## src/rtl/rf_checkpoint_ctrl.sv

```systemverilog
// Checkpoint/restore slots for a register file dump port. Restore drives dump_wr_en_o one cycle, two edges after the call;
// save/restore are refused via save_rdy/restore_rdy when full or busy. Optional stats counters: RF_CKPT_STATS_EN.
module rf_checkpoint_ctrl #(
  parameter int DTYPE  = 8,
  parameter int NREGS  = 2,
  parameter int NSLOTS = 4,
  localparam int IW = $clog2(NSLOTS),
  localparam int DW = DTYPE * NREGS
) (
  input  logic          clk,
  input  logic          reset,
  input  logic [DW-1:0] dump_out_i,
  output logic [DW-1:0] dump_in_o,
  output logic          dump_wr_en_o,
  input  logic          save_call,
  output logic          save_rdy,
  output logic [IW-1:0] save_id,
  input  logic          restore_call,
  input  logic [IW-1:0] restore_id,
  output logic          restore_rdy,
  input  logic          free_call,
  input  logic [IW-1:0] free_id,
  output logic          restore_err,
  output logic [IW:0]   occupancy
`ifdef RF_CKPT_STATS_EN
  ,
  output logic [15:0]   stat_saves,
  output logic [15:0]   stat_restores,
  output logic [15:0]   stat_errs
`endif
);

  typedef enum logic {IDLE, RESTORE} state_t;

  state_t              state, state_nxt;
  logic [DW-1:0]       slot_mem [NSLOTS];
  logic [NSLOTS-1:0]   valid, valid_nxt;
  logic                any_free;
  logic                save_fire;
  logic                restore_hit;
  logic                restore_miss;
  logic [IW:0]         occ_nxt;

  // Lowest-index free slot wins allocation.
  always_comb begin
    save_id  = '0;
    any_free = 1'b0;
    for (int i = NSLOTS - 1; i >= 0; i--) begin
      if (!valid[i]) begin
        save_id  = IW'(i);
        any_free = 1'b1;
      end
    end
  end

  assign save_rdy     = (state == IDLE) && any_free;
  assign save_fire    = save_call && save_rdy;
  assign restore_hit  = restore_call && (state == IDLE) && valid[restore_id];
  assign restore_miss = restore_call && (state == IDLE) && !valid[restore_id];

  always_comb begin
    state_nxt    = state;
    restore_rdy  = 1'b0;
    dump_wr_en_o = 1'b0;
    case (state)
      IDLE: begin
        restore_rdy = 1'b1;
        if (restore_hit) state_nxt = RESTORE;
      end
      RESTORE: begin
        dump_wr_en_o = 1'b1;
        state_nxt    = IDLE;
      end
      default: state_nxt = IDLE;
    endcase
  end

  // Free only clears a slot that was already valid, so it can never cancel a same-cycle save.
  always_comb begin
    valid_nxt = valid;
    if (save_fire) valid_nxt[save_id] = 1'b1;
    if (restore_hit) valid_nxt[restore_id] = 1'b0;
    if (free_call && valid[free_id]) valid_nxt[free_id] = 1'b0;
    occ_nxt = '0;
    for (int i = 0; i < NSLOTS; i++) occ_nxt = occ_nxt + (IW+1)'(valid_nxt[i]);
  end

  always_ff @(posedge clk or negedge reset) begin
    if (!reset) begin
      state       <= IDLE;
      valid       <= '0;
      occupancy   <= '0;
      dump_in_o   <= '0;
      restore_err <= 1'b0;
    end else begin
      state       <= state_nxt;
      valid       <= valid_nxt;
      occupancy   <= occ_nxt;
      restore_err <= restore_miss;
      if (restore_hit) dump_in_o <= slot_mem[restore_id];
    end
  end

  always_ff @(posedge clk) begin
    if (save_fire) slot_mem[save_id] <= dump_out_i;
  end

`ifdef RF_CKPT_STATS_EN
  always_ff @(posedge clk or negedge reset) begin
    if (!reset) begin
      stat_saves    <= '0;
      stat_restores <= '0;
      stat_errs     <= '0;
    end else begin
      if (save_fire && stat_saves != 16'hFFFF) stat_saves <= stat_saves + 16'd1;
      if (restore_hit && stat_restores != 16'hFFFF) stat_restores <= stat_restores + 16'd1;
      if (restore_miss && stat_errs != 16'hFFFF) stat_errs <= stat_errs + 16'd1;
    end
  end
`endif

endmodule

```

## config.mk

```make
export PLATFORM = asap7
export DESIGN_NAME = rf_checkpoint_ctrl
export DESIGN_NICKNAME = d
export VERILOG_FILES = /design/src/rtl/rf_checkpoint_ctrl.sv
export SDC_FILE = /design/constraint.sdc
export NUM_CORES = 1
export LEC_CHECK = 0
export BUFFER_PORTS_ARGS = -buffer_cell BUFx3_ASAP7_75t_R
export CAP_MARGIN = 20
export CORE_ASPECT_RATIO = 0.7
export CORE_MARGIN = 1.5
export CORE_UTILIZATION = 30
export CORNER = TC
export CTS_BUF_LIST = BUFx16f_ASAP7_75t_R
export CTS_CLUSTER_DIAMETER = 30
export CTS_CLUSTER_SIZE = 14
export DETAILED_ROUTE_END_ITERATION = 8
export MAX_ROUTING_LAYER = M5
export PLACE_DENSITY = 0.45
export SYNTH_ARGS = -nofsm -noshare
export SYNTH_HDL_FRONTEND = slang
export SYNTH_SLANG_ARGS = --single-unit
export TNS_END_PERCENT = 10
```

## constraint.sdc

```tcl
# times in ps, capacitances in fF
create_clock -name clk -period 495 [get_ports clk]
set_input_delay 123.75 -clock clk [delete_from_list [all_inputs] [get_ports clk]]
set_output_delay 123.75 -clock clk [all_outputs]
set_load 2 [all_outputs]
```

# After elaboration in Yosys (flattened, before gate mapping)
# Memories as Yosys holds them, arrays and structs flattened. A register that Yosys moved wholly into a read port is not among the register bits.
# Index checks and enable logic that the tools add are counted.
[word_totals]
reg_bits = 9
latchBits = 0
ram_bits = 64
rom_bits = 0
output_inout_bits = 25
elab_cells = 58
mem_count = 1
[classes]
addsub = 3
mul = 0
div = 0
order_cmp = 6
n_eq_ne = 0
shifts = 0
mux = 27
bitwise_logic = 6
n_reduce_logical = 11
[memory_table]
columns = ["memory", "words", "width", "rd", "rd_clocked_by_memory_dff", "write_ports", "line_no", "rtl"]
rows = [
  ["slot_mem", 4, 16, 1, 1, 1, "36", "logic [DW-1:0] slot_mem [NSLOTS];"],
]
[op_table]
columns = ["cell", "n"]
rows = [
  ["2-to-1 mux 1 bit", 14],
  ["2-to-1 mux 4 bit", 3],
  ["logical AND 1 bit", 9],
  ["< comparator 2 x 3 -> 1 bit (second input constant)", 3],
  ["bitwise AND 4 bit", 2],
  ["2-to-1 mux 2 bit", 4],
  ["NOT 4 bit", 2],
  ["demux 1 bit (select 2 bit)", 3],
  ["greater-or-equal comparator 2 x 1 -> 1 bit (second input constant)", 3],
  ["binary-select mux 1 bit (select 2 bit)", 2],
  ["OR 4 bit", 1],
  ["adder 2 x 1 -> 3 bit", 1],
  ["adder 3 x 1 -> 3 bit", 1],
  ["adder 1 x 1 -> 2 bit", 1],
  ["zero test 1 bit", 2],
  ["case mux 1 bit (2 select lines)", 1],
  ["NOT 1 bit", 1],
]

# Longest topological paths before layout
# Gate-level depths: netlist of the first run.
[depth]
word_depth = 17
mapped_depth = 10
mapped_depth_nobuf = 9

# Worst setup path after synthesis of the first run
# OpenSTA, ideal clock, no wires.
[synth_timing]
path_type = "in2reg"
from = "input port restore_id[1]"
to = "register occupancy[1]"
setup_ps = 8.6
arrival_ps = 447.8
required_time_ps = 486.4
slack_ps = 38.6
path_stages = 10
cell_sequence = "BUFx3 > NAND2x1 > OA211x2 > OAI21x1 > INVx3 > AO32x1 > OR2x2 > FAx1 > NAND2x1 > XNOR2x2"
[synth_between]
elab_chain_len = 12
[synth_rtl]
columns = ["element", "line_no", "rtl"]
rows = [
  ["from (decl)", "19", "input logic [IW-1:0] restore_id,"],
  ["< comparator 2 x 3 -> 1 bit (implied by the code) or greater-or-equal comparator 2 x 1 -> 1 bit (tied branches)", "82", "if (restore_hit) valid_nxt[restore_id] = 1'b0;"],
  ["logical AND 1 bit (implied by the code)", "82", ""],
  ["2-to-1 mux 1 bit (implied by the code)", "82", ""],
  ["demux 1 bit (select 2 bit)", "82", ""],
  ["NOT 4 bit (no line)", "--", ""],
  ["bitwise AND 4 bit (no line)", "--", ""],
  ["2-to-1 mux 4 bit *", "82", ""],
  ["bitwise AND 4 bit (no line)", "--", ""],
  ["2-to-1 mux 4 bit *", "83", "if (free_call && valid[free_id]) valid_nxt[free_id] = 1'b0;"],
  ["adder 1 x 1 -> 2 bit", "85", "for (int i = 0; i < NSLOTS; i++) occ_nxt = occ_nxt + (IW+1)'(valid_nxt[i]);"],
  ["adder 2 x 1 -> 3 bit", "85", ""],
  ["adder 3 x 1 -> 3 bit *", "85", ""],
  ["net occ_nxt[1]", "42", "logic [IW:0] occ_nxt;"],
  ["to (signal assigned)", "98", "occupancy <= occ_nxt;"],
  ["to (decl)", "24", "output logic [IW:0] occupancy"],
]
# The timed path passes the listed nets; every way through them passes the cells marked *. The select of a mux whose other input is x is not followed.

# Final worst setup path of the first run
[layout_timing]
from = "register valid[0]"
to = "register occupancy[1]"
[layout_between]
elab_chain_len = 14
[layout_rtl]
columns = ["element", "line_no", "rtl"]
rows = [
  ["from (decl)", "37", "logic [NSLOTS-1:0] valid, valid_nxt;"],
  ["from (signal assigned)", "97", "valid <= valid_nxt;"],
  ["2-to-1 mux 2 bit", "49", "if (!valid[i]) begin"],
  ["< comparator 2 x 3 -> 1 bit (implied by the code) or greater-or-equal comparator 2 x 1 -> 1 bit (tied branches)", "81", "if (save_fire) valid_nxt[save_id] = 1'b1;"],
  ["logical AND 1 bit (implied by the code)", "81", ""],
  ["2-to-1 mux 1 bit (implied by the code)", "81", ""],
  ["demux 1 bit (select 2 bit)", "81", ""],
  ["OR 4 bit (no line)", "--", ""],
  ["2-to-1 mux 4 bit", "81", ""],
  ["bitwise AND 4 bit (no line)", "--", ""],
  ["2-to-1 mux 4 bit", "82", ""],
  ["bitwise AND 4 bit (no line)", "--", ""],
  ["2-to-1 mux 4 bit *", "83", ""],
  ["adder 1 x 1 -> 2 bit", "85", ""],
  ["adder 2 x 1 -> 3 bit", "85", ""],
  ["adder 3 x 1 -> 3 bit *", "85", ""],
  ["net occ_nxt[1]", "42", ""],
]
# Marked as above.

==> results_tabular.tex, run 1 <==
\begin{tabular}{lr}
\hline
Metric & Value \\
\hline
\multicolumn{2}{l}{\textbf{Routing}} \\
\quad M2 Wirelength & 607 um \\
\quad Total wire length after detailed routing & 1200 um \\
\quad Via density per instance & 6.35 \\
\quad Mean routed wirelength per cell & 2.00 um \\
\quad DRC errors left & 0 \\
\quad M4 wire len & 77 um \\
\quad M3 wire length & 473 um \\
\quad Antenna-violating nets left & 0 \\
\quad Violation count after the first detailed-routing iteration & 96 \\
\quad Drt pass-1 iters & 4 \\
\quad Top Metal Used & M5 \\
\quad Overall via count from detail\_route & 3,805 \\
\multicolumn{2}{l}{\textbf{Finish}} \\
\quad Core utilization of the finished layout & 36.0\% \\
\quad FF+latch area & 28.1 um\^{}2 \\
\quad Multi-input logic area & 25.1 um\^{}2 \\
\quad Share of final-layout standard cells stronger than drive strength 1 & 32.6\% \\
\quad Final layout net count & 536 \\
\quad ANT cells & 0 \\
\quad Layout overhead on the synthesized area & 16.5\% \\
\quad Fill cell count & 953 \\
\multicolumn{2}{l}{\textbf{Worst hold path}} \\
\quad Hold worst-path end & slot\_mem[1][15]\$\_DFFE\_PP\_ \\
\quad Hold Path Origin & slot\_mem[1][15]\$\_DFFE\_PP\_ \\
\quad Path class of the lowest-slack min-delay path & reg -> reg \\
\quad Worst Hold Path Cells & 2 \\
\multicolumn{2}{l}{\textbf{Yosys}} \\
\quad Post-synthesis register bit count & 89 \\
\quad Share of synthesized area occupied by flip-flops and latches & 48.3\% \\
\quad Number of unique standard cell types used by synthesis & 26 \\
\quad Synthesized instance count & 446 \\
\quad Mean post-synth cell area & 0.131 um\^{}2 \\
\quad Number of warnings reported in the yosys synthesis log & 1 \\
\quad Post-synthesis cell area & 58.3 um\^{}2 \\
\multicolumn{2}{l}{\textbf{STA}} \\
\quad Unrepaired setup endpoints after global routing & false \\
\quad Pin slew with the least headroom to its limit & 152 ps \\
\quad Number of max-slew violations in the final report & 0 \\
\quad Setup Viol. Count Final & 0 \\
\quad Timing-limited maximum frequency & 2360 MHz \\
\quad Minimum period implied by the final worst setup slack & 424 ps \\
\quad Fin. Hold Viols & 0 \\
\quad Smallest setup slack after layout & 70.9 ps \\
\quad Portion of the clock cycle consumed by the worst path in the final layout & 85.7\% \\
\quad Accumulated negative setup slack & 0 ps \\
\quad Max Clock Skew & 3.54 ps \\
\quad Worst slew margin & 52.4\% \\
\multicolumn{2}{l}{\textbf{Floorplan}} \\
\quad Number of core rows & 42 \\
\quad Placeable core area & 189 um\^{}2 \\
\quad Initial core utilization & 30.9\% \\
\quad Horizontal die dimension & 19.7 um \\
\quad IO Count & 50 \\
\quad Die area & 288 um\^{}2 \\
\quad Die boundary height & 14.7 um \\
\multicolumn{2}{l}{\textbf{Clock network}} \\
\quad Clock latency of the later-clocked register in the worst-skew pair & 49 ps \\
\quad Post-cts sizing count & 0 \\
\quad Total number of clock tree sinks & 89 \\
\quad \# hold bufs at CTS & 0 \\
\quad TritonCTS clock tree & done \\
\quad Number of buffers on the longest clock path & 2 \\
\quad Master cell of the clock root buffer & BUFx16f\_ASAP7\_75t\_R \\
\quad Number of H-tree levels & 3 \\
\quad CTS Buf Count & 9 \\
\quad Clock transition at path regs & 11 ps \\
\quad Number of setup buffers added after CTS & 0 \\
\multicolumn{2}{l}{\textbf{Worst setup path}} \\
\quad Type of element capturing the critical path & flop \\
\quad Number of cells traversed by the worst register-to-register path & 9 \\
\quad Worst flop-to-flop path startpoint & valid[0]\$\_DFF\_PN0\_ \\
\quad Destination of the worst register-to-register timing path & occupancy[1]\$\_DFF\_PN0\_ \\
\quad Startpoint types & flop \\
\quad Maximum fanout along the worst path & 19 \\
\quad Crit path kind & reg -> reg \\
\quad Data required time at the worst endpoint & 524 ps \\
\quad Arrival time worst endpoint & 453 ps \\
\quad Setup slack on the worst flop-to-flop path & 71 ps \\
\multicolumn{2}{l}{\textbf{Global route}} \\
\quad Combined global-route utilization of all metal layers & 6.85\% \\
\quad Largest net degree at the start of global routing & 40 \\
\quad Global route total overflow & 0 \\
\quad Number of global-route vias before repair & 3,441 \\
\quad First-pass GRT wire length & 1860 um \\
\multicolumn{2}{l}{\textbf{Power and ir drop}} \\
\quad PD cells & 15,400 mW/mm\^{}2 \\
\quad Leakage & 0.0532 uW \\
\quad PnR Total Power & 1050 uW \\
\quad Worst vdd rail ir drop & 5.47 mV \\
\multicolumn{2}{l}{\textbf{Placement}} \\
\quad Count of input and output buffers & 49 \\
\quad Final RePlAce weighted congestion & 0.580 \\
\quad Estimated wirelength of the detail-placed design & 829 um \\
\quad Setup slack after placement & 23.1 ps \\
\multicolumn{2}{l}{\textbf{Run}} \\
\quad Number of maximum-capacitance constraint violations & 0 \\
\multicolumn{2}{l}{\textbf{Outcome}} \\
\quad Status & completed \\
\hline
\end{tabular}
-- worst max-delay path, stage by stage (launching register included) --
cell and delay [ps]:
DFFASRHQNx1_ASAP7_75t_R 85, INVx2_ASAP7_75t_R 23, OA211x2_ASAP7_75t_R 38, OAI21x1_ASAP7_75t_R 22
INVx3_ASAP7_75t_R 25, AO32x1_ASAP7_75t_R 44, OR2x2_ASAP7_75t_R 29, FAx1_ASAP7_75t_R 78
NAND2x1_ASAP7_75t_R 32, XNOR2x2_ASAP7_75t_R 29
-- synthesized netlist by cell type --
cell | number | area, um^2
AND2x2_ASAP7_75t_R | 17 | 1.49
OA211x2_ASAP7_75t_R | 35 | 4.08
OAI21x1_ASAP7_75t_R | 1 | 0.117
AO32x1_ASAP7_75t_R | 2 | 0.233
DFFASRHQNx1_ASAP7_75t_R | 25 | 9.48
AO21x1_ASAP7_75t_R | 47 | 4.11
INVx3_ASAP7_75t_R | 1 | 0.0729
INVx1_ASAP7_75t_R | 63 | 2.76
TIEHIx1_ASAP7_75t_R | 1 | 0.0437
AND4x1_ASAP7_75t_R | 3 | 0.306
NOR2x1_ASAP7_75t_R | 35 | 3.06
INVx2_ASAP7_75t_R | 1 | 0.0583
OA33x2_ASAP7_75t_R | 1 | 0.146
AND3x1_ASAP7_75t_R | 3 | 0.262
XOR2x2_ASAP7_75t_R | 1 | 0.160
NAND2x1_ASAP7_75t_R | 53 | 4.64
OR4x1_ASAP7_75t_R | 3 | 0.306
OR3x1_ASAP7_75t_R | 19 | 1.66
OR2x2_ASAP7_75t_R | 4 | 0.350
FAx1_ASAP7_75t_R | 1 | 0.204
OR5x1_ASAP7_75t_R | 1 | 0.117
XNOR2x2_ASAP7_75t_R | 1 | 0.160
BUFx3_ASAP7_75t_R | 6 | 0.525
BUFx2_ASAP7_75t_R | 22 | 1.60
OA21x2_ASAP7_75t_R | 36 | 3.67
DFFHQNx1_ASAP7_75t_R | 64 | 18.7
-- layout by cell type (no fill, tap or decap), types with 4 or more instances in the layout --
cell type / synthesis / layout
INVx1_ASAP7_75t_R: 63 / 65
DFFHQNx1_ASAP7_75t_R: 64 / 64
BUFx3_ASAP7_75t_R: 6 / 57
NAND2x1_ASAP7_75t_R: 53 / 53
AO21x1_ASAP7_75t_R: 47 / 47
OA21x2_ASAP7_75t_R: 36 / 36
NOR2x1_ASAP7_75t_R: 35 / 35
OA211x2_ASAP7_75t_R: 35 / 35
DFFASRHQNx1_ASAP7_75t_R: 25 / 25
TIEHIx1_ASAP7_75t_R: 1 / 25
OR3x1_ASAP7_75t_R: 19 / 19
AND2x2_ASAP7_75t_R: 17 / 17
BUFx16f_ASAP7_75t_R: 0 / 9
INVx2_ASAP7_75t_R: 1 / 6
OR2x2_ASAP7_75t_R: 4 / 4
-- logic make-up after synthesis --
logic type               after synthesis  share of synthesized area (%)
AO/OA/AOI/OAI                        122                           21.2
other                                  1                         0.0751
adder cells (fa/ha/maj)                1                          0.350
buffers and inverters                 93                           8.61
AND/OR/NAND/NOR                      138                           20.9
XOR/XNOR                               2                          0.550
flip-flops                            89                           48.3
-- metrics by stage --
| step | hold WS (ps) | cell area [um^2] | instances |
|---|---|---|---|
| 2_1_floorplan | 63.3 | 59.3 | 470 |
| 3_3_place_gp | 64.7 | 64.6 | 583 |
| 3_5_place_dp | 64.9 | 64.6 | 583 |
| 4_1_cts | 65.4 | 67.9 | 599 |
| 5_1_grt | 67.3 | 67.9 | 599 |
| 6_report | 65.5 | 67.9 | 599 |
-- how the worst max path moves through the flow --
stage,from,slack [ps],endpoint
global placement,restore_id[1],29,occupancy[1]$_DFF_PN0_
CTS,valid[0]$_DFF_PN0_,69,occupancy[1]$_DFF_PN0_
global route,valid[0]$_DFF_PN0_,49,occupancy[1]$_DFF_PN0_
finish,valid[0]$_DFF_PN0_,71,occupancy[1]$_DFF_PN0_
floorplan,restore_id[1],39,occupancy[1]$_DFF_PN0_
detailed placement,restore_id[1],23,occupancy[1]$_DFF_PN0_
-- flip-flops by register name, summed over array words and instances, names as in the netlist --
signal / flops
valid: 4
slot_mem: 64
occupancy: 3
state: 1
dump_in_o: 16
restore_err: 1
-- area by class of cell --
type	count	area share, %
clock buffers	9	4.25
clock inverters	7	0.558
inverters	65	4.25
multi-input cells	263	36.9
flip-flops and latches	89	41.4
well taps	84	3.61
tie cells	25	1.61
repair buffers	57	7.34
-- where the power goes --
group / switching [uW] / internal (uW)
logic: 166 / 211
clock network: 83.6 / 128
registers: 64.2 / 396
-- layer usage --
layer / global-route usage, % / vias up
M1: - / 1549
M2: 14.2 / 2075
M3: 8.32 / 146
M4: 1.76 / 35
M5: 1.73 / 0
M6: - / 0
M7: - / -
No activity file was read; power rests on OpenSTA's default activity.
==> run 2: changes to the inputs <==
PLACE_DENSITY = 0.58   (was 0.45)
==> run 2 against run 1 <==
Net effect:
- clock power barely moved
- clock-buffer cell count stayed put
- via count up 2.6%
- maximum frequency decreased by 0.63%
- register-to-register slack improved by 22 ps
- sequential power is essentially flat
- largest power group unchanged
- highest routed layer unchanged
==> results_tabular.tex, run 2 (same netlist as run 1, synthesis figures left out) <==
\begin{tabular}{lr}
\hline
Metric & Value \\
\hline
\multicolumn{2}{l}{\textbf{Worst setup path}} \\
\quad Maximum fanout along the worst path & 22 (+3) \\
\quad Crit path kind & in -> reg \\
\quad Type of element capturing the critical path & flop \\
\quad Number of cells traversed by the worst register-to-register path & 9 (unchanged) \\
\quad Crit-path slowest cell & FAx1\_ASAP7\_75t\_R \\
\quad Startpoint types & input port \\
\quad Data required time at the worst endpoint & 523 ps (about the same) \\
\quad Cell-by-cell listing of the critical path & BUFx3, INVx1, OA211x2, OAI21x1, INVx3, AO32x1, OR2x2, FAx1, NAND2x1, XNOR2x2 \\
\quad Arrival time worst endpoint & 455 ps (+2 ps) \\
\quad Delay contributed by the slowest stage of the critical path & 77 ps (-8 ps) \\
\multicolumn{2}{l}{\textbf{Routing}} \\
\quad Via density per instance & 6.52 (+2.6\%) \\
\quad Violation count after the first detailed-routing iteration & 110 (+15\%) \\
\quad Mean routed wirelength per cell & 1.98 um (-1.0\%) \\
\quad Antenna-violating nets left & 0 (unchanged) \\
\quad Overall via count from detail\_route & 3,903 (+2.6\%) \\
\quad Drt pass-1 iters & 3 (-1) \\
\quad Total wire length after detailed routing & 1190 um (-1.0\%) \\
\quad DRC errors left & 0 (unchanged) \\
\multicolumn{2}{l}{\textbf{Clock network}} \\
\quad Number of H-tree levels & 3 (unchanged) \\
\quad Number of setup buffers added after CTS & 0 (unchanged) \\
\quad Clock latency of the later-clocked register in the worst-skew pair & 49 ps (about the same) \\
\quad Number of buffers on the longest clock path & 2 (unchanged) \\
\quad Post-cts sizing count & 0 (unchanged) \\
\quad CTS Buf Count & 9 (unchanged) \\
\quad TritonCTS clock tree & done \\
\quad Clock transition at path regs & 11 ps (about the same) \\
\quad \# hold bufs at CTS & 0 (unchanged) \\
\quad Master cell of the clock root buffer & BUFx16f\_ASAP7\_75t\_R \\
\quad Total number of clock tree sinks & 89 (unchanged) \\
\multicolumn{2}{l}{\textbf{Finish}} \\
\quad Multi-input logic area & 25.1 um\^{}2 (unchanged) \\
\quad Final layout net count & 536 (unchanged) \\
\quad FF+latch area & 28.1 um\^{}2 (unchanged) \\
\quad Register with the most flip-flops & slot\_mem \\
\quad Share of final-layout standard cells stronger than drive strength 1 & 32.8\% (+0.19 points) \\
\quad Max reg flops & 64 (unchanged) \\
\quad ANT cells & 0 (unchanged) \\
\quad Registers with the highest flip-flop counts & slot\_mem (64), dump\_in\_o (16), valid (4) \\
\quad Fill cell count & 914 (-4.1\%) \\
\quad Layout overhead on the synthesized area & 16.6\% \\
\quad Leading cell types in the layout, fill and taps excluded & 64 x INVx1\_ASAP7\_75t\_R, 64 x DFFHQNx1\_ASAP7\_75t\_R, 57 x BUFx3\_ASAP7\_75t\_R \\
\multicolumn{2}{l}{\textbf{Floorplan}} \\
\quad Number of core rows & 42 (unchanged) \\
\quad Die boundary height & 14.7 um (unchanged) \\
\quad Placeable core area & 189 um\^{}2 (unchanged) \\
\quad Initial core utilization & 30.9\% (unchanged) \\
\quad Horizontal die dimension & 19.7 um (unchanged) \\
\quad Die area & 288 um\^{}2 (unchanged) \\
\quad IO Count & 50 (unchanged) \\
\multicolumn{2}{l}{\textbf{STA}} \\
\quad Number of max-slew violations in the final report & 0 (unchanged) \\
\quad Portion of the clock cycle consumed by the worst path in the final layout & 86.2\% (+0.54 points) \\
\quad Timing-limited maximum frequency & 2340 MHz (-0.63\%) \\
\quad Accumulated negative setup slack & 0 ps (unchanged) \\
\quad Fin. Hold Viols & 0 (unchanged) \\
\quad Max Clock Skew & 4.04 ps (+0.500 ps) \\
\quad Setup Viol. Count Final & 0 (unchanged) \\
\quad Smallest setup slack after layout & 68.3 ps (-2.67 ps) \\
\quad Worst slew margin & 51.2\% (-1.2 points) \\
\quad Unrepaired setup endpoints after global routing & false \\
\quad Minimum period implied by the final worst setup slack & 427 ps (+2.67 ps) \\
\quad Pin slew with the least headroom to its limit & 156 ps (+3.94 ps) \\
\multicolumn{2}{l}{\textbf{Placement}} \\
\quad Final RePlAce weighted congestion & 0.589 (+1.5\%) \\
\quad Count of input and output buffers & 49 (unchanged) \\
\quad Setup slack after placement & 22.0 ps (-1.05 ps) \\
\quad Estimated wirelength of the detail-placed design & 825 um (-0.49\%) \\
\multicolumn{2}{l}{\textbf{Power and ir drop}} \\
\quad PD cells & 15,500 mW/mm\^{}2 (+0.39\%) \\
\quad Leakage & 0.0534 uW (+0.30\%) \\
\quad Worst vdd rail ir drop & 5.99 mV (+9.4\%) \\
\multicolumn{2}{l}{\textbf{Global route}} \\
\quad Combined global-route utilization of all metal layers & 6.78\% (-0.071 points) \\
\quad First-pass GRT wire length & 1870 um (+0.43\%) \\
\quad Number of global-route vias before repair & 3,552 (+3.2\%) \\
\quad Largest net degree at the start of global routing & 47 (+18\%) \\
\quad Global route total overflow & 0 (unchanged) \\
\multicolumn{2}{l}{\textbf{Worst hold path}} \\
\quad Path class of the lowest-slack min-delay path & reg -> reg \\
\quad Worst Hold Path Cells & 2 (unchanged) \\
\multicolumn{2}{l}{\textbf{Outcome}} \\
\quad Status & completed \\
\multicolumn{2}{l}{\textbf{Run}} \\
\quad Number of maximum-capacitance constraint violations & 0 (unchanged) \\
\hline
\end{tabular}
run 2: cell types whose count changed in the layout (fill, tap and decap cells not counted):
cell and change:
INVx2_ASAP7_75t_R -2, INVx3_ASAP7_75t_R +2, INVx1_ASAP7_75t_R -1, INVx4_ASAP7_75t_R +1
run 2: per-stage QoR:
| stage | cells | area, um^2 | hold WS, ps | util, % | total power (uW) |
|---|---|---|---|---|---|
| after global routing | 599 | 68.0 | 67.0 | 36.0 | 1090 |
| after global placement | 583 | 64.6 | 64.9 | 34.3 | 841 |
| final | 599 | 68.0 | 65.5 | 36.0 | 1050 |
| after detailed placement | 583 | 64.6 | 65.2 | 34.3 | 845 |
| after floorplan | 470 | 59.3 | 63.3 | - | 770 |
| after CTS | 599 | 68.0 | 65.8 | 36.0 | 1060 |
run 2: metal layers:
metal	vias up	GRT usage (%)	share of wire [%]	wire, um
M1	1549	-	-	-
M2	2128	13.0	47	554
M3	191	8.24	39	467
M4	35	2.91	10	120
M5	0	1.70	3.7	44
M6	0	-	0	0
M7	-	-	0	0
run 2: final cells by class:
type,count,area share (%)
clock buffers,9,4.25
clock inverters,7,0.665
inverters,65,4.25
multi-input cells,263,36.9
flip-flops and latches,89,41.4
well taps,84,3.60
tie cells,25,1.61
repair buffers,57,7.34
run 2: path summary, 6_finish.rpt:
kind / start / endpoint / slack [ps]
hold / removal: slot_mem[1][8]$_DFFE_PP_ / slot_mem[1][8]$_DFFE_PP_ / 65
hold reg to reg: slot_mem[1][8]$_DFFE_PP_ / slot_mem[1][8]$_DFFE_PP_ / 65
min in group asynchronous: reset / occupancy[0]$_DFF_PN0_ / 83
max in group asynchronous: reset / dump_in_o[13]$_DFFE_PN0P_ / 391
setup / recovery: restore_id[0] / occupancy[1]$_DFF_PN0_ / 68
setup reg to reg: valid[0]$_DFF_PN0_ / occupancy[1]$_DFF_PN0_ / 93
run 2: power by group:
group	leakage [uW]	switching, uW	internal, uW
registers	0.0192	64.8	395
clock network	0.00504	85.5	129
logic	0.0291	167	212
total	0.0534	317	736
run 2: critical path: cells and delay by family:
family / cells / cell delay, ps
simple gates: 2 / 61
compound gates: 3 / 101
fa+ha+maj: 1 / 77
buf+inv: 3 / 59
xor+xnor: 1 / 29
==> run 3: changes to the inputs <==
ABC_AREA = 1   (was unset)
CELL_PAD_IN_SITES_DETAIL_PLACEMENT = 1   (was unset)
CELL_PAD_IN_SITES_GLOBAL_PLACEMENT = 2   (was unset)
PLACE_DENSITY = 0.76   (was 0.58)
SKIP_LAST_GASP = 1   (was unset)
==> run 3 against run 2 <==
Net effect:
- via count is 1.9% lower
- worst setup slack better by 23 ps
- synthesized cell count is 2.9% higher
- critical endpoint unchanged
- clock skew is 0.19 ps higher
- final cell count is 3.3% higher
- largest cell class unchanged
- maximum frequency is 5.7% higher
- register-to-register slack hardly changed
- largest power group unchanged
- synthesized area is 1.9% higher
- die area is 1.5% higher
==> results_tabular.tex, run 3 <==
\begin{tabular}{lr}
\hline
Metric & Value \\
\hline
\multicolumn{2}{l}{\textbf{Power and ir drop}} \\
\quad Fraction of power consumed by sequential logic & 42.0\% (-1.7 points) \\
\quad Fraction of power spent switching nets & 32.6\% (+2.5 points) \\
\quad Leakage & 0.0515 uW (-3.5\%) \\
\quad Int Power & 764 uW (+3.8\%) \\
\quad Worst vdd rail ir drop & 3.46 mV (-42\%) \\
\quad Proportion of power drawn by the clock network & 20.0\% (-0.3 points) \\
\quad Total net switching power & 370 uW (+16\%) \\
\quad PnR Total Power & 1130 uW (+7.6\%) \\
\quad PD cells & 16,300 mW/mm\^{}2 (+5.4\%) \\
\quad Portion of total power attributed to combinational logic & 38.0\% (+2.0 points) \\
\multicolumn{2}{l}{\textbf{Yosys}} \\
\quad Dominant cell type by area after synthesis & DFFHQNx1\_ASAP7\_75t\_R \\
\quad Main flop type after synthesis & DFFHQNx1\_ASAP7\_75t\_R \\
\quad Post-synthesis cell area & 59.4 um\^{}2 (+1.9\%) \\
\quad Mean post-synth cell area & 0.129 um\^{}2 (-1.0\%) \\
\quad Share of synthesized area occupied by flip-flops and latches & 47.4\% (-0.88 points) \\
\quad Number of unique standard cell types used by synthesis & 29 (+12\%) \\
\quad Share of the synthesized area in the top cell type & 31.4\% (-0.58 points) \\
\quad Dominant cell by count in the synthesized netlist & INVx1\_ASAP7\_75t\_R \\
\quad Post-synthesis register bit count & 89 (unchanged) \\
\quad Synthesized instance count & 459 (+2.9\%) \\
\quad Cell types with the highest counts after synthesis & 82 x INVx1\_ASAP7\_75t\_R, 81 x NOR2x1\_ASAP7\_75t\_R, 64 x AO21x1\_ASAP7\_75t\_R, 64 x DFFHQNx1\_ASAP7\_75t\_R, 38 x NAND2x1\_ASAP7\_75t\_R \\
\quad Number of warnings reported in the yosys synthesis log & 1 (unchanged) \\
\quad Top cells by area, synth & DFFHQNx1\_ASAP7\_75t\_R 31\%, DFFASRHQNx1\_ASAP7\_75t\_R 16\%, NOR2x1\_ASAP7\_75t\_R 12\%, AO21x1\_ASAP7\_75t\_R 9.4\%, INVx1\_ASAP7\_75t\_R 6.0\% \\
\quad Share of flip-flops with an asynchronous set or reset after synthesis & 28.1\% (unchanged) \\
\multicolumn{2}{l}{\textbf{STA}} \\
\quad Worst slew margin & 53.1\% (+1.9 points) \\
\quad Max Clock Skew & 4.23 ps (+0.189 ps) \\
\quad Smallest setup slack after layout & 91.3 ps (+23.0 ps) \\
\quad Unrepaired setup endpoints after global routing & false \\
\quad Portion of the clock cycle consumed by the worst path in the final layout & 81.6\% (-4.7 points) \\
\quad Fin. Hold Viols & 0 (unchanged) \\
\quad Accumulated negative setup slack & 0 ps (unchanged) \\
\quad Setup Viol. Count Final & 0 (unchanged) \\
\quad Number of max-slew violations in the final report & 0 (unchanged) \\
\quad Timing-limited maximum frequency & 2480 MHz (+5.7\%) \\
\quad Minimum period implied by the final worst setup slack & 404 ps (-23.0 ps) \\
\quad Pin slew with the least headroom to its limit & 150 ps (-6.10 ps) \\
\multicolumn{2}{l}{\textbf{Finish}} \\
\quad Share of final-layout standard cells stronger than drive strength 1 & 22.1\% (-11 points) \\
\quad Max reg flops & 64 (unchanged) \\
\quad Layout overhead on the synthesized area & 16.9\% \\
\quad ANT cells & 0 (unchanged) \\
\quad Final cell count without fillers & 619 (+3.3\%) \\
\quad Fill cell count & 1,144 (+25\%) \\
\quad Registers with the highest flip-flop counts & slot\_mem (64), dump\_in\_o (16), valid (4) \\
\quad Register with the most flip-flops & slot\_mem \\
\quad Leading cell type in the layout, fill and taps excluded & INVx1\_ASAP7\_75t\_R \\
\quad Core utilization of the finished layout & 35.6\% (-0.46 points) \\
\quad Final layout net count & 554 (+3.4\%) \\
\quad Leading cell types in the layout, fill and taps excluded & 83 x INVx1\_ASAP7\_75t\_R, 81 x NOR2x1\_ASAP7\_75t\_R, 64 x AO21x1\_ASAP7\_75t\_R, 64 x DFFHQNx1\_ASAP7\_75t\_R, 55 x BUFx3\_ASAP7\_75t\_R \\
\multicolumn{2}{l}{\textbf{Worst setup path}} \\
\quad Setup slack on the worst flop-to-flop path & 91 ps (about the same) \\
\quad Number of cells traversed by the worst register-to-register path & 12 (+3) \\
\quad Delay contributed by the slowest stage of the critical path & 93 ps (+15 ps) \\
\quad Startpoint types & flop \\
\quad Arrival time worst endpoint & 432 ps (-23 ps) \\
\quad Cell-by-cell listing of the critical path & NOR2x2, AOI21x1, NAND2x2, NOR2x2, NAND2x2, AND2x2, NOR2x1, INVx2, FAx1, INVx1, NOR3x1, NOR2x1 \\
\quad Destination of the worst register-to-register timing path & occupancy[1]\$\_DFF\_PN0\_ \\
\quad Data required time at the worst endpoint & 523 ps (about the same) \\
\quad Maximum fanout along the worst path & 6 (-73\%) \\
\quad Worst flop-to-flop path startpoint & valid[2]\$\_DFF\_PN0\_ \\
\quad Type of element capturing the critical path & flop \\
\quad Crit-path slowest cell & DFFASRHQNx1\_ASAP7\_75t\_R \\
\quad Crit path kind & reg -> reg \\
\multicolumn{2}{l}{\textbf{Clock network}} \\
\quad Post-cts sizing count & 0 (unchanged) \\
\quad TritonCTS clock tree & done \\
\quad Clock transition at path regs & 11 ps (about the same) \\
\quad Clock latency of the later-clocked register in the worst-skew pair & 49 ps (about the same) \\
\quad Number of setup buffers added after CTS & 0 (unchanged) \\
\quad Master cell of the clock root buffer & BUFx16f\_ASAP7\_75t\_R \\
\quad CTS Buf Count & 9 (unchanged) \\
\quad Total number of clock tree sinks & 89 (unchanged) \\
\quad \# hold bufs at CTS & 0 (unchanged) \\
\quad Number of H-tree levels & 3 (unchanged) \\
\quad Number of buffers on the longest clock path & 2 (unchanged) \\
\multicolumn{2}{l}{\textbf{Routing}} \\
\quad M2 Wirelength & 562 um (+1.4\%) \\
\quad DRC errors left & 0 (unchanged) \\
\quad M4 wire len & 98 um (-18\%) \\
\quad Drt pass-1 iters & 4 (+1) \\
\quad Total wire length after detailed routing & 1180 um (-0.67\%) \\
\quad M3 wire length & 478 um (+2.4\%) \\
\quad Mean routed wirelength per cell & 1.90 um (-3.9\%) \\
\quad Antenna-violating nets left & 0 (unchanged) \\
\quad Via density per instance & 6.19 (-5.0\%) \\
\quad Violation count after the first detailed-routing iteration & 123 (+12\%) \\
\quad Overall via count from detail\_route & 3,830 (-1.9\%) \\
\multicolumn{2}{l}{\textbf{Placement}} \\
\quad Setup slack after placement & 47.0 ps (+24.9 ps) \\
\quad Count of input and output buffers & 49 (unchanged) \\
\quad Estimated wirelength of the detail-placed design & 835 um (+1.2\%) \\
\quad Number of placed instances, taps included & 603 (+3.4\%) \\
\quad Final RePlAce weighted congestion & 0.603 (+2.4\%) \\
\multicolumn{2}{l}{\textbf{Worst hold path}} \\
\quad Worst Hold Path Cells & 2 (unchanged) \\
\quad Path class of the lowest-slack min-delay path & reg -> reg \\
\quad Hold Path Origin & slot\_mem[0][10]\$\_DFFE\_PP\_ \\
\quad Hold worst-path end & slot\_mem[0][10]\$\_DFFE\_PP\_ \\
\multicolumn{2}{l}{\textbf{Global route}} \\
\quad Combined global-route utilization of all metal layers & 6.63\% (-0.15 points) \\
\quad First-pass GRT wire length & 1860 um (-0.38\%) \\
\quad Global route total overflow & 0 (unchanged) \\
\quad Number of global-route vias before repair & 3,623 (+2.0\%) \\
\quad Largest net degree at the start of global routing & 34 (-28\%) \\
\multicolumn{2}{l}{\textbf{Floorplan}} \\
\quad Number of core rows & 43 (+2.4\%) \\
\quad Placeable core area & 195 um\^{}2 (+3.4\%) \\
\quad Horizontal die dimension & 19.8 um (+0.78\%) \\
\quad Die area & 293 um\^{}2 (+1.5\%) \\
\quad IO Count & 50 (unchanged) \\
\quad Initial core utilization & 30.4\% (-0.46 points) \\
\quad Die boundary height & 14.8 um (+0.73\%) \\
\multicolumn{2}{l}{\textbf{Run}} \\
\quad Number of maximum-capacitance constraint violations & 0 (unchanged) \\
\multicolumn{2}{l}{\textbf{Outcome}} \\
\quad Status & completed \\
\hline
\end{tabular}
## run 3: cell types whose count changed after synthesis, sizes merged, moves of 7 or more
| cell | previous run | this run |
|---|---|---|
| AO21 | 47 | 64 |
| AND2 | 17 | 5 |
| OA211 | 35 | 0 |
| NOR2 | 35 | 83 |
| INV | 65 | 85 |
| BUF | 28 | 21 |
| OR3 | 19 | 2 |
| AO221 | 0 | 16 |
| NAND2 | 53 | 40 |
## run 3: per-stage QoR
step           cell area [um^2]  hold slack, ps
4_1_cts                    69.4            66.2
3_3_place_gp               65.8            65.6
2_1_floorplan              60.4            64.0
3_5_place_dp               65.8            65.5
5_1_grt                    69.4            67.5
6_report                   69.4            65.8
## run 3: kinds of logic (layout without fill, tap and decap cells)
| logic type | after synthesis | after routing | synth area share (%) |
|---|---|---|---|
| compound gates | 124 | 124 | 21.2 |
| xor+xnor | 1 | 1 | 0.270 |
| fa+ha+maj | 1 | 1 | 0.344 |
| buf+inv | 106 | 156 | 9.60 |
| flops | 89 | 89 | 47.4 |
| other cells | 1 | 25 | 0.0737 |
| simple gates | 137 | 137 | 21.1 |
## run 3: layout make-up
type / instances / area [um^2] / share of cell area, %
clock inverters: 6 / 0.379 / 0.546
well taps: 86 / 2.51 / 3.61
flip-flops and latches: 89 / 28.1 / 40.6
clock buffers: 10 / 3.21 / 4.62
inverters: 85 / 3.76 / 5.42
multi-input cells: 263 / 25.5 / 36.7
tie cells: 25 / 1.09 / 1.58
repair buffers: 55 / 4.81 / 6.94
## run 3: worst max path at each step
stage | depth (start not counted) | slack [ps] | startpoint | end
2_1_floorplan | 11 | 57 | restore_id[1] | occupancy[1]$_DFF_PN0_
3_3_place_gp | 11 | 58 | restore_id[0] | occupancy[1]$_DFF_PN0_
3_5_place_dp | 11 | 47 | restore_id[0] | occupancy[1]$_DFF_PN0_
4_1_cts | 12 | 91 | valid[2]$_DFF_PN0_ | occupancy[1]$_DFF_PN0_
5_1_grt | 12 | 73 | valid[2]$_DFF_PN0_ | occupancy[1]$_DFF_PN0_
6_report | 12 | 91 | valid[2]$_DFF_PN0_ | occupancy[1]$_DFF_PN0_
## run 3: power groups by stage
stage                     clock network [uW]  logic (uW)  registers [uW]
after detailed placement                   0         434             482
after CTS                                230         435             477
after global routing                     237         458             484
after global placement                     0         428             481
after floorplan                            0         368             470
final                                    227         430             476
## run 3: worst max-delay path, delay by kind of cell (launching register included)
family	cells	cell delay, ps
AOI/OAI and AO/OA	1	23
buffers and inverters	2	43
adders and majority gates	1	64
and+or+nand+nor	8	158
DFF	1	93
## run 3: metal layers
layer  vias to the layer above  GRT usage, %  share of wire, %
M4                          30          2.14               8.3
M7                           -             -                 0
M6                           0             -                 0
M5                           0          1.41               3.3
M2                        2099          13.0                48
M1                        1553             -                 -
M3                         148          8.54                41
